### src/rtl/logit_argmax.sv
// logit_argmax: scans stored logits through the read port and latches
// the winning class, its logit and the top-1 minus top-2 margin.
module logit_argmax #(
  parameter int NUM_CLASSES = 10,
  parameter int LOGIT_W = 6,
  parameter int IDX_W = 4
) (
  input  logic               clk,
  input  logic               rst_n,
  input  logic               start,
  output logic [IDX_W-1:0]   read_addr,
  input  logic [LOGIT_W-1:0] read_data,
  output logic               busy,
  output logic               done,
  output logic [IDX_W-1:0]   class_idx,
  output logic [LOGIT_W-1:0] max_logit,
  output logic [LOGIT_W-1:0] margin
);
  typedef enum logic [1:0] {IDLE, SCAN, RESULT, DONE_ST} state_t;
  localparam logic signed [LOGIT_W-1:0] MIN = {1'b1, {(LOGIT_W-1){1'b0}}};
  localparam logic [IDX_W-1:0] LAST = IDX_W'(NUM_CLASSES - 1);
  state_t state;
  logic [IDX_W-1:0] idx, best_idx;
  logic signed [LOGIT_W-1:0] best, second, d;
  assign d = $signed(read_data);
  assign read_addr = state == SCAN ? idx : '0;
  always_ff @(posedge clk or negedge rst_n) begin
    if (!rst_n) begin
      state <= IDLE;
      idx <= '0;
      best_idx <= '0;
      best <= MIN;
      second <= MIN;
      busy <= 1'b0;
      done <= 1'b0;
      class_idx <= '0;
      max_logit <= '0;
      margin <= '0;
    end else begin
      case (state)
        IDLE: begin
          done <= 1'b0;
          busy <= 1'b0;
          if (start) begin
            idx <= '0;
            busy <= 1'b1;
            state <= SCAN;
          end
        end
        SCAN: begin
          if (idx == '0) begin
            best <= d;
            best_idx <= '0;
            second <= MIN;
          end else if (d > best) begin
            second <= best;
            best <= d;
            best_idx <= idx;
          end else if (d > second) begin
            second <= d;
          end
          if (idx == LAST) state <= RESULT;
          else idx <= idx + 1'b1;
        end
        RESULT: begin
          class_idx <= best_idx;
          max_logit <= best;
          // true difference lies in 0..2^LOGIT_W-1, so the modular result is exact
          margin <= best - second;
          done <= 1'b1;
          busy <= 1'b0;
          state <= DONE_ST;
        end
        DONE_ST: if (!start) state <= IDLE;
        default: state <= IDLE;
      endcase
    end
  end
endmodule
### config.mk
export PLATFORM = ihp-sg13g2
export DESIGN_NAME = logit_argmax
export DESIGN_NICKNAME = d
export VERILOG_FILES = /design/src/rtl/logit_argmax.sv
export SDC_FILE = /design/constraint.sdc
export NUM_CORES = 1
export LEC_CHECK = 0
export BUFFER_PORTS_ARGS = -buffer_cell sg13g2_buf_2
export CORE_ASPECT_RATIO = 0.7
export CORE_UTILIZATION = 42
export CTS_CLUSTER_SIZE = 7
export DETAILED_ROUTE_END_ITERATION = 8
export PLACE_DENSITY = 0.62
export SYNTH_ARGS = -nofsm -noshare
export SYNTH_HDL_FRONTEND = slang
export SYNTH_SLANG_ARGS = --single-unit
### constraint.sdc
create_clock -name clk -period 1.3 [get_ports clk]
set_input_delay 0.13 -clock clk [delete_from_list [all_inputs] [get_ports clk]]
set_output_delay 0.13 -clock clk [all_outputs]
set_load 0.1 [all_outputs]
# [Yosys cells after proc, flatten, opt, wreduce, memory -nomap -nowiden]
# Cells that the tools add are included.
[totals] reg_bits=40 out_inout_bits=22
[op_classes] addsub=2 magnitude_cmp=2 eq_ne=8 muxes=18 reduce_logical=10
[ops] operator="$mux W6" n=5
[ops] operator="$mux W4" n=5
[ops] operator="$gt A6 B6 Y1" n=2
[ops] operator="$pmux W2 S4" n=1
[ops] operator="$pmux W4 S2" n=1
[ops] operator="$mux W2" n=3
[ops] operator="$ne A2 B2 Y1 const B" n=3
[ops] operator="$reduce_and A3 Y1" n=2
[ops] operator="$reduce_bool A2 Y1" n=3
[ops] operator="$sub A6 B6 Y6" n=1
[ops] operator="$add A4 B1 Y4 const B" n=1
[ops] operator="$eq A2 B2 Y1 const B" n=2
[ops] operator="$eq A4 B4 Y1 const B" n=1
[ops] operator="$logic_not A4 Y1" n=1
[ops] operator="$pmux W1 S2" n=2
[ops] operator="$reduce_and A2 Y1" n=2
[ops] operator="$reduce_bool A3 Y1" n=1
[ops] operator="$eq A2 B1 Y1 const B" n=1
[ops] operator="$logic_not A2 Y1" n=1
[ops] operator="$ne A2 B1 Y1 const B" n=1
[ops] operator="$mux W1" n=1

# [Longest topological paths before layout]
# Gate-level depths: netlist of the first run.
[depth] ltp_word=4 depth_mapped=9

# [Worst setup path after synthesis of the first run]
# Ideal clock, no wire load.
[synth_timing] path_type="register -> register" startpoint="register state[0]" endpoint="register second[4]" arrival_ns=1.119 required_time_ns=1.178 setup_slack_ns=0.059 path_stages_with_launch=10 period_less_slack_ns=1.241 cell_sequence="dfrbpq_1 nor2b_2 and2_1 nand2_1 a21oi_1 nor2b_2 buf_8 o21ai_1 buf_4 mux2_1"
[synth_between] elab_chain_cells=2
[synth_lines] element="start: declaration" line="22" rtl="state_t state;"
[synth_lines] element="start signal: assignment" line="29" rtl="state <= IDLE;"
[synth_lines] element="start signal: assignment" line="47" rtl="state <= SCAN;"
[synth_lines] element="start signal: assignment" line="62" rtl="if (idx == LAST) state <= RESULT;"
[synth_lines] element="$eq A2 B1 Y1" line="40" rtl="case (state)"
[synth_lines] element="$reduce_and A2 Y1 (no line)"
[synth_lines] element="end signal: assignment" line="56" rtl="second <= best;"
[synth_lines] element="end: declaration" line="24" rtl="logic signed [LOGIT_W-1:0] best, second, d;"
# No other way between the ends.
# A chain may end at the register's enable or synchronous reset.

# [Final worst setup path of the first run]
[layout_timing] startpoint="register best[0]" endpoint="register second[4]"
[layout_between] elab_chain_cells=3 elab_cells_between_ends=5 classes_between="order compare (1); mux (2); reduce/logical (2)"
[layout_lines] element="start: declaration" line="24"
[layout_lines] element="start signal: assignment" line="32" rtl="best <= MIN;"
[layout_lines] element="start signal: assignment" line="52" rtl="best <= d;"
[layout_lines] element="start signal: assignment" line="57" rtl="best <= d;"
[layout_lines] element="$gt A6 B6 Y1 *" line="55" rtl="end else if (d > best) begin"
[layout_lines] element="$reduce_bool A3 Y1 (no line) or $mux W6 (tied branches)"
[layout_lines] element="$reduce_and A2 Y1 (no line) or $mux W6 (tied branches)"
# Every way passes the cells marked *; elsewhere a longest branch is shown, timed or not.

==> results.ini, run 1 <==
[status]
run_status=completed

[synthesis]
syn-num-nets=229
syn_avg_cell_area_um2=17.3
synth_top_area_cell=dfrbpq_1
yosysWarnings=1
synth_most_common_cell=dfrbpq_1
synth_seq_cells=40
ys.flop_type=dfrbpq_1
synth_top_area_share_pct=51.6
syn_inst=220
synthTopCellsByArea=dfrbpq_1 (52%), mux2_1 (10%), o21ai_1 (7.2%)
synth_area_um2=3800
synth_common_cells=dfrbpq_1 (40), o21ai_1 (30), nand2_1 (28)
yosysUniqueCellTypes=27
ys_seq_area_share_pct=51.6

[sta]
finalSetupViolCount=0
worst_pin_slew_ns=0.218
min_period_ns=1.26
finClkSkew_ns=0.00642
maxSlewHeadroom_pct=91.3
rsz0062_at_grt=true
layout_setup_ws_ns=0.0442
drv_fanout=0
report.final.hold_viol_count=0
max_freq_mhz=796
fin_crit_sh_pct=96.6
drv_slew=0

[clocking]
clk_pin_slew_ns=0.04
ctsHtreeMaxLevel=3
root_buffer=buf_4
clock-sinks=40
clk_latency_ns=0.23
clock_path_buffers=2
cts_tree=done
cts-buffers-inserted=9

[floorplanning]
io_pins=31
die_area_um2=17000
fp-row-count=20
die_h_um=115
taps=0
fp.dieW_um=149
initial_core_util_pct=44.4
core_area_um2=8560

[setup_path]
critPathMaxFanout=4
start_kind=flip-flop
path_class=reg2reg
cp.arrival_ns=1.37
crit_required_ns=1.41
worstSetupEndpointType=flip-flop

[global_routing]
grt_pass1_vias=1854
grt_pass1_wl_um=10900
grt_max_degree=9
overflow=0
antenna_found_initial=0
track_usage_pct=5.75

[placed_design]
gp_congestion=0.455
dpl_worst_slack_ns=0.0460
portBuffers=30
dpl.hpwl_um=5360

[drt]
via_per_inst=5.77
drt-initial-drc-count=73
firstDrtPassIters=4
wire_per_inst_um=22.5
ant_nets=0
drc_errors=0
dr_total_vias=1713
routed_wirelength_um=6690

[power]
clkPwrFrac_pct=8.0
pwr-share-seq_pct=41.2
comb_power_share_pct=50.8
powerDensity_nw_per_um2=1450
net-switching-power_uw=2610
ir_drop_mv=12.9
p_total_uw=6540
p_leak_uw=0.276
switching_share_pct=39.9
intPower_uw=3930

[finish]
diodes=0
nets=308
fillerInstances=495
syn_to_final_growth_pct=18.8
drive_gt1_share_pct=18.5

[worst_hold_path]
hp-class=in2reg

[job]
max-cap-violations=0

-- worst max-delay path: stages (launching register included) --
cell and delay [ns]:
dfrbpq_1 0.19, nand2b_1 0.09, a221oi_1 0.08, a221oi_1 0.15, buf_2 0.13, buf_1 0.08
a21o_1 0.10, o21ai_1 0.05, a221oi_1 0.15, mux2_1 0.13
-- kinds of logic after synthesis --
logic type             count (synthesis)  share of synthesized area [%]
buffers and inverters                 21                           4.06
flip-flops                            40                           51.6
AND/OR/NAND/NOR                       82                           18.2
XOR/XNOR                              10                           3.82
multiplexers                          21                           10.0
AO/OA/AOI/OAI                         46                           12.3
-- sequential cells by signal, indices dropped and copies added (netlist names) --
name and cells:
margin 6, idx 4, busy 1, second 6
best 6, state 2, max_logit 6, done 1
best_idx 4, class_idx 4
-- layout make-up --
| class | instances | area, um2 | share of cell area, % |
|---|---|---|---|
| Clock buffer | 9 | 131 | 2.89 |
| Inverter | 14 | 78.0 | 1.73 |
| Multi-Input combinational cell | 159 | 1700 | 37.6 |
| Sequential cell | 40 | 1960 | 43.4 |
| Timing Repair Buffer | 75 | 650 | 14.4 |
-- cells in the final DEF (no fill, tap or decap), drive strengths merged --
| master | instances |
|---|---|
| buf | 84 |
| dfrbpq | 40 |
| o21ai | 30 |
| nand2 | 28 |
| mux2 | 21 |
| nor2 | 16 |
| inv | 14 |
| nand2b | 12 |
| nor2b | 11 |
| xnor2 | 9 |
| and2 | 6 |
| a221oi | 6 |
| a21o | 4 |
| nor3 | 4 |
| a21oi | 4 |
| nor4 | 3 |
| a22oi | 2 |
| nand4 | 1 |
| nand3 | 1 |
| xor2 | 1 |
-- worst paths after layout --
kind	startpoint	end	slack [ns]	depth (start not counted)
max in group asynchronous	rst_n	second[0]	0.79	3
worst min register to register	margin[3]	margin[3]	0.28	2
min in group asynchronous	rst_n	state[1]	0.13	1
worst min-delay path	read_data[5]	best[5]	0.11	2
worst max register to register	best[0]	second[4]	0.04	9
worst max-delay path	best[0]	second[4]	0.04	9
-- timing repair --
item,CTS,global route
hold buffers,0,0
setup buffers,0,5
gates resized for setup,0,5
endpoints found under the setup margin,0,17
-- power by group through the flow --
stage | sequential (uW) | combinational [uW] | clock, uW
after floorplan | 3550 | 1690 | 0
after global placement | 2710 | 3210 | 0
after detailed placement | 2720 | 3250 | 0
after CTS | 2700 | 3260 | 532
after global routing | 2750 | 3600 | 573
final | 2700 | 3320 | 522
-- layer usage --
metal | wire length [um] | track usage [%] | vias to the layer above | share of wire, %
Metal1 | - | - | 934 | -
Metal2 | 3200 | 12.7 | 767 | 48
Metal3 | 3460 | 10.5 | 12 | 52
Metal4 | 38 | 0 | 0 | 0.57
Metal5 | 0 | 0 | - | 0
-- metrics by stage --
| step | TNS [ns] | utilization [%] | instances | cell area, um2 | hold slack [ns] |
|---|---|---|---|---|---|
| 2_1_floorplan | 0 | - | 220 | 3800 | 0.212 |
| 3_3_place_gp | 0 | 50.5 | 283 | 4330 | 0.274 |
| 3_5_place_dp | 0 | 50.5 | 283 | 4330 | 0.277 |
| 4_1_cts | 0 | 52.1 | 292 | 4460 | 0.0990 |
| 5_1_grt | -0.148 | 52.7 | 297 | 4520 | 0.0925 |
| 6_report | 0 | 52.7 | 297 | 4520 | 0.109 |
No activity file was read; power rests on OpenSTA's default activity.
==> inputs of run 2 (changes only) <==
--- a/config.mk
+++ b/config.mk
@@ -6,11 +6,13 @@
 export NUM_CORES = 1
 export LEC_CHECK = 0
 export BUFFER_PORTS_ARGS = -buffer_cell sg13g2_buf_2
+export CELL_PAD_IN_SITES_DETAIL_PLACEMENT = 1
+export CELL_PAD_IN_SITES_GLOBAL_PLACEMENT = 1
 export CORE_ASPECT_RATIO = 0.7
 export CORE_UTILIZATION = 42
 export CTS_CLUSTER_SIZE = 7
 export DETAILED_ROUTE_END_ITERATION = 8
-export PLACE_DENSITY = 0.62
+export PLACE_DENSITY = 0.75
 export SYNTH_ARGS = -nofsm -noshare
 export SYNTH_HDL_FRONTEND = slang
 export SYNTH_SLANG_ARGS = --single-unit
==> results.ini, run 2 (synthesis gave the netlist of run 1 again) <==
[power]
ir_drop_mv=9.41
p_total_uw=6660
powerDensity_nw_per_um2=1470
pwr-share-seq_pct=40.6
intPower_uw=4000
p_leak_uw=0.248
comb_power_share_pct=51.7
clkPwrFrac_pct=7.7
net-switching-power_uw=2660
switching_share_pct=40.0

[clocking]
clk_pin_slew_ns=0.04
clock-sinks=40
root_buffer=buf_4
cts-buffers-inserted=9
clock_path_buffers=2
ctsHtreeMaxLevel=3
clk_latency_ns=0.22
cts_tree=done

[drt]
via_per_inst=5.90
routed_wirelength_um=7480
firstDrtPassIters=4
dr_total_vias=1747
drt-initial-drc-count=62
wire_per_inst_um=25.3
ant_nets=0
drc_errors=0

[floorplanning]
die_h_um=115
fp-row-count=20
die_area_um2=17000
initial_core_util_pct=44.4
taps=0
io_pins=31
core_area_um2=8560
fp.dieW_um=149

[sta]
worst_pin_slew_ns=0.289
max_freq_mhz=785
finalSetupViolCount=0
drv_fanout=0
setup_tns_ns=0
drv_slew=0
min_period_ns=1.27
timing.hold.ws_ns=0.125
finClkSkew_ns=0.00642
fin_crit_sh_pct=97.9
rsz0062_at_grt=true
report.final.hold_viol_count=0
maxSlewHeadroom_pct=88.5

[placed_design]
gp_congestion=0.455
portBuffers=30
dpl.hpwl_um=5830
place_inst=283

[setup_path]
cp.arrival_ns=1.38
max_stage_delay_ns=0.22
crit_chain=nand2b_1 -> o21ai_1 -> a221oi_1 -> buf_2 -> a21o_1 -> o21ai_1 -> a221oi_1 -> mux2_1
reg2reg_slack_ns=0.03
worstSetupEndpointType=flip-flop
crit_required_ns=1.40
path_class=reg2reg
critPathMaxFanout=3
crit_slowest_cell=a221oi_1
start_kind=flip-flop

[worst_hold_path]
hp-class=in2reg

[finish]
nets=307
mostFrequentLayoutCell=dfrbpq_1
drive_gt1_share_pct=18.6
layout_common_cells=dfrbpq_1 (40), buf_2 (35), buf_1 (35)
layout.cells.non_filler=296
syn_to_final_growth_pct=18.9
diodes=0

[status]
run_status=completed

[global_routing]
antenna_found_initial=0
grt_pass1_wl_um=11600
overflow=0
grt_pass1_vias=1894
track_usage_pct=6.30
grt_max_degree=9

[job]
max-cap-violations=0

==> run 2: cell count changes in the layout (fill, tap and decap cells not counted) <==
cell,delta
buf_1,-1
buf_2,-1
nand2_1,-1
nor2b_2,+1
buf_8,+1
nand2_2,+1
a21oi_1,+2
nor2b_1,-1
a21oi_2,-2
==> run 2: path summary, 6_finish.rpt <==
| kind | start | endpoint | cells past startpoint |
|---|---|---|---|
| setup / recovery | best[2] | second[4] | 8 |
| hold / removal | read_data[4] | best[4] | 3 |
| setup reg to reg | best[2] | second[4] | 8 |
| hold reg to reg | margin[3] | margin[3] | 2 |
| max in group asynchronous | rst_n | max_logit[2] | 3 |
| min in group asynchronous | rst_n | busy | 1 |
==> run 2: through the flow <==
step	setup WS (ns)	instance area (um2)	util, %
finish	0.0267	4520	52.8
global route	-0.0831	4520	52.8
CTS	0.0343	4430	51.7
detailed placement	0.00469	4300	50.2
global placement	0.0628	4300	50.2
floorplan	0.0590	3800	-
==> run 2: worst max-delay path, delay by kind of cell (launching register included) <==
family	cells	cell delay [ns]
DFF	1	0.19
buffers and inverters	1	0.14
muxes	1	0.13
AOI/OAI and AO/OA	5	0.60
and+or+nand+nor	1	0.09
==> run 2: what timing repair did <==
action,4_1_cts,5_1_grt
pin swaps,0,2
setup buffers,0,4
cloned,0,0
hold buffers,0,0
endpoints found under the setup margin,1,16
resized for setup,1,11
==> run 2: power groups by stage <==
stage / registers [uW] / clock network, uW / logic [uW]
2_1_floorplan: 3550 / 0 / 1690
3_3_place_gp: 2710 / 0 / 3150
3_5_place_dp: 2730 / 0 / 3220
4_1_cts: 2720 / 528 / 3240
5_1_grt: 2760 / 581 / 3700
6_report: 2710 / 513 / 3440
==> run 2: layout make-up <==
class | instances | area [um2]
Multi-Input combinational cell | 159 | 1690
Clock buffer | 9 | 131
Fill cell | 596 | 4040
Timing Repair Buffer | 74 | 657
Sequential cell | 40 | 1960
Inverter | 14 | 78.0
==> run 2: metal layers <==
metal,GRT usage [%],wire [um],vias up
Metal1,-,-,933
Metal2,14.2,3760,807
Metal3,11.4,3700,7
Metal4,0,26,0
Metal5,0,0,-
==> inputs of run 3 (changes only) <==
--- a/config.mk
+++ b/config.mk
@@ -6,13 +6,12 @@
 export NUM_CORES = 1
 export LEC_CHECK = 0
 export BUFFER_PORTS_ARGS = -buffer_cell sg13g2_buf_2
-export CELL_PAD_IN_SITES_DETAIL_PLACEMENT = 1
-export CELL_PAD_IN_SITES_GLOBAL_PLACEMENT = 1
 export CORE_ASPECT_RATIO = 0.7
 export CORE_UTILIZATION = 42
 export CTS_CLUSTER_SIZE = 7
 export DETAILED_ROUTE_END_ITERATION = 8
-export PLACE_DENSITY = 0.75
+export PLACE_DENSITY = 0.62
+export SETUP_SLACK_MARGIN = 0.05
 export SYNTH_ARGS = -nofsm -noshare
 export SYNTH_HDL_FRONTEND = slang
 export SYNTH_SLANG_ARGS = --single-unit
==> results.ini, run 3 (synthesis gave the netlist of run 1 again) <==
[drt]
dr_total_vias=1704
drc_errors=0
via_per_inst=5.74
routed_wirelength_um=6730
wl_metal4_um=14
ant_nets=0
wire_per_inst_um=22.7
firstDrtPassIters=4
wl_metal2_um=3280
drt-initial-drc-count=70
metal3_length_um=3420

[finish]
fin_area_um2=4540
nets=308
mostFrequentLayoutCell=dfrbpq_1
diodes=0
layout_common_cells=dfrbpq_1 (40), buf_1 (36), buf_2 (35)
drive_gt1_share_pct=19.5
syn_to_final_growth_pct=19.3
layout.cells.non_filler=297

[setup_path]
crit_required_ns=1.41
reg2reg_depth=9
critPathMaxFanout=4
cp.arrival_ns=1.38
reg2reg_slack_ns=0.03
r2r-start=best[0]
startpoint=best[0]
crit_path_end=second[4]
worstSetupEndpointType=flip-flop
start_kind=flip-flop
worst_r2r_endpoint=second[4]
path_class=reg2reg

[worst_hold_path]
hp-class=in2reg
hold_depth=2

[placed_design]
gp_congestion=0.455
dpl_cell_area_um2=4330
portBuffers=30
dpl.hpwl_um=5360
place_inst=283

[power]
ir_drop_mv=12.8
p_total_uw=6580
powerDensity_nw_per_um2=1450
p_leak_uw=0.275

[clocking]
clk_pin_slew_ns=0.04
clk_latency_ns=0.23
cts_tree=done
clock-sinks=40
root_buffer=buf_4
clock_path_buffers=2
cts-buffers-inserted=9
ctsHtreeMaxLevel=3

[sta]
drv_slew=0
drv_fanout=0
fin_crit_sh_pct=98.0
worst_pin_slew_ns=0.221
report.final.hold_viol_count=0
max_freq_mhz=785
min_period_ns=1.27
setup_tns_ns=0
finalSetupViolCount=0
rsz0062_at_grt=true
finClkSkew_ns=0.00633
maxSlewHeadroom_pct=91.2

[floorplanning]
die_area_um2=17000
die_h_um=115
core_area_um2=8560
fp.dieW_um=149
taps=0
io_pins=31
initial_core_util_pct=44.4
fp-row-count=20

[global_routing]
grt_pass1_vias=1859
track_usage_pct=5.75
grt_max_degree=9
grt_pass1_wl_um=10900
antenna_found_initial=0
overflow=0

[status]
run_status=completed

[job]
max-cap-violations=0

[run 3: cell count changes in the layout (fill, tap and decap cells not counted), sizes merged]
cell,previous run,this run
buf,83,84
[run 3: per-stage QoR]
step	hold WS, ns	util (%)	worst slack (ns)
2_1_floorplan	0.212	-	0.0590
3_3_place_gp	0.274	50.5	0.0635
3_5_place_dp	0.277	50.5	0.0460
4_1_cts	0.0990	52.2	0.0535
5_1_grt	0.0956	53.0	-0.0450
6_report	0.115	53.0	0.0261
[run 3: what timing repair did]
| action | in CTS | in global routing |
|---|---|---|
| pin swaps | 3 | 3 |
| setup buffers | 2 | 3 |
| setup endpoints to repair | 9 | 15 |
| hold buffers | 0 | 0 |
| resized for setup | 0 | 9 |
[run 3: worst min path at each step]
stage	startpoint	endpoint
6_report	read_data[5]	best[5]
5_1_grt	read_data[5]	best[5]
4_1_cts	read_data[5]	best[5]
3_5_place_dp	max_logit[4]	max_logit[4]
3_3_place_gp	margin[2]	margin[2]
2_1_floorplan	read_data[5]	best[5]
[run 3: area by class of cell]
class / count / area (um2)
timing repair buffer: 75 / 655
sequential: 40 / 1960
multi-input combinational: 159 / 1710
inverter: 14 / 78.0
clock buffer: 9 / 131
fill: 493 / 4030
[run 3: worst max-delay path, cell delays in order (launching register included)]
cell	delay, ns
dfrbpq_1	0.19
nand2b_1	0.09
a221oi_1	0.08
a221oi_1	0.16
buf_2	0.13
buf_1	0.08
a21o_1	0.10
o21ai_1	0.05
a221oi_1	0.15
mux2_1	0.13
[run 3: power by group]
part	total [uW]	switching [uW]	internal, uW
logic	3360	2120	1240
clock network	520	266	253
registers	2700	236	2460
[run 3: layer usage]
metal | track usage (%) | up-vias | share of wire, %
Metal3 | 10.5 | 7 | 51
Metal2 | 12.7 | 761 | 49
Metal1 | - | 934 | -
Metal4 | 0 | 2 | 0.21
Metal5 | 0 | - | 0.33
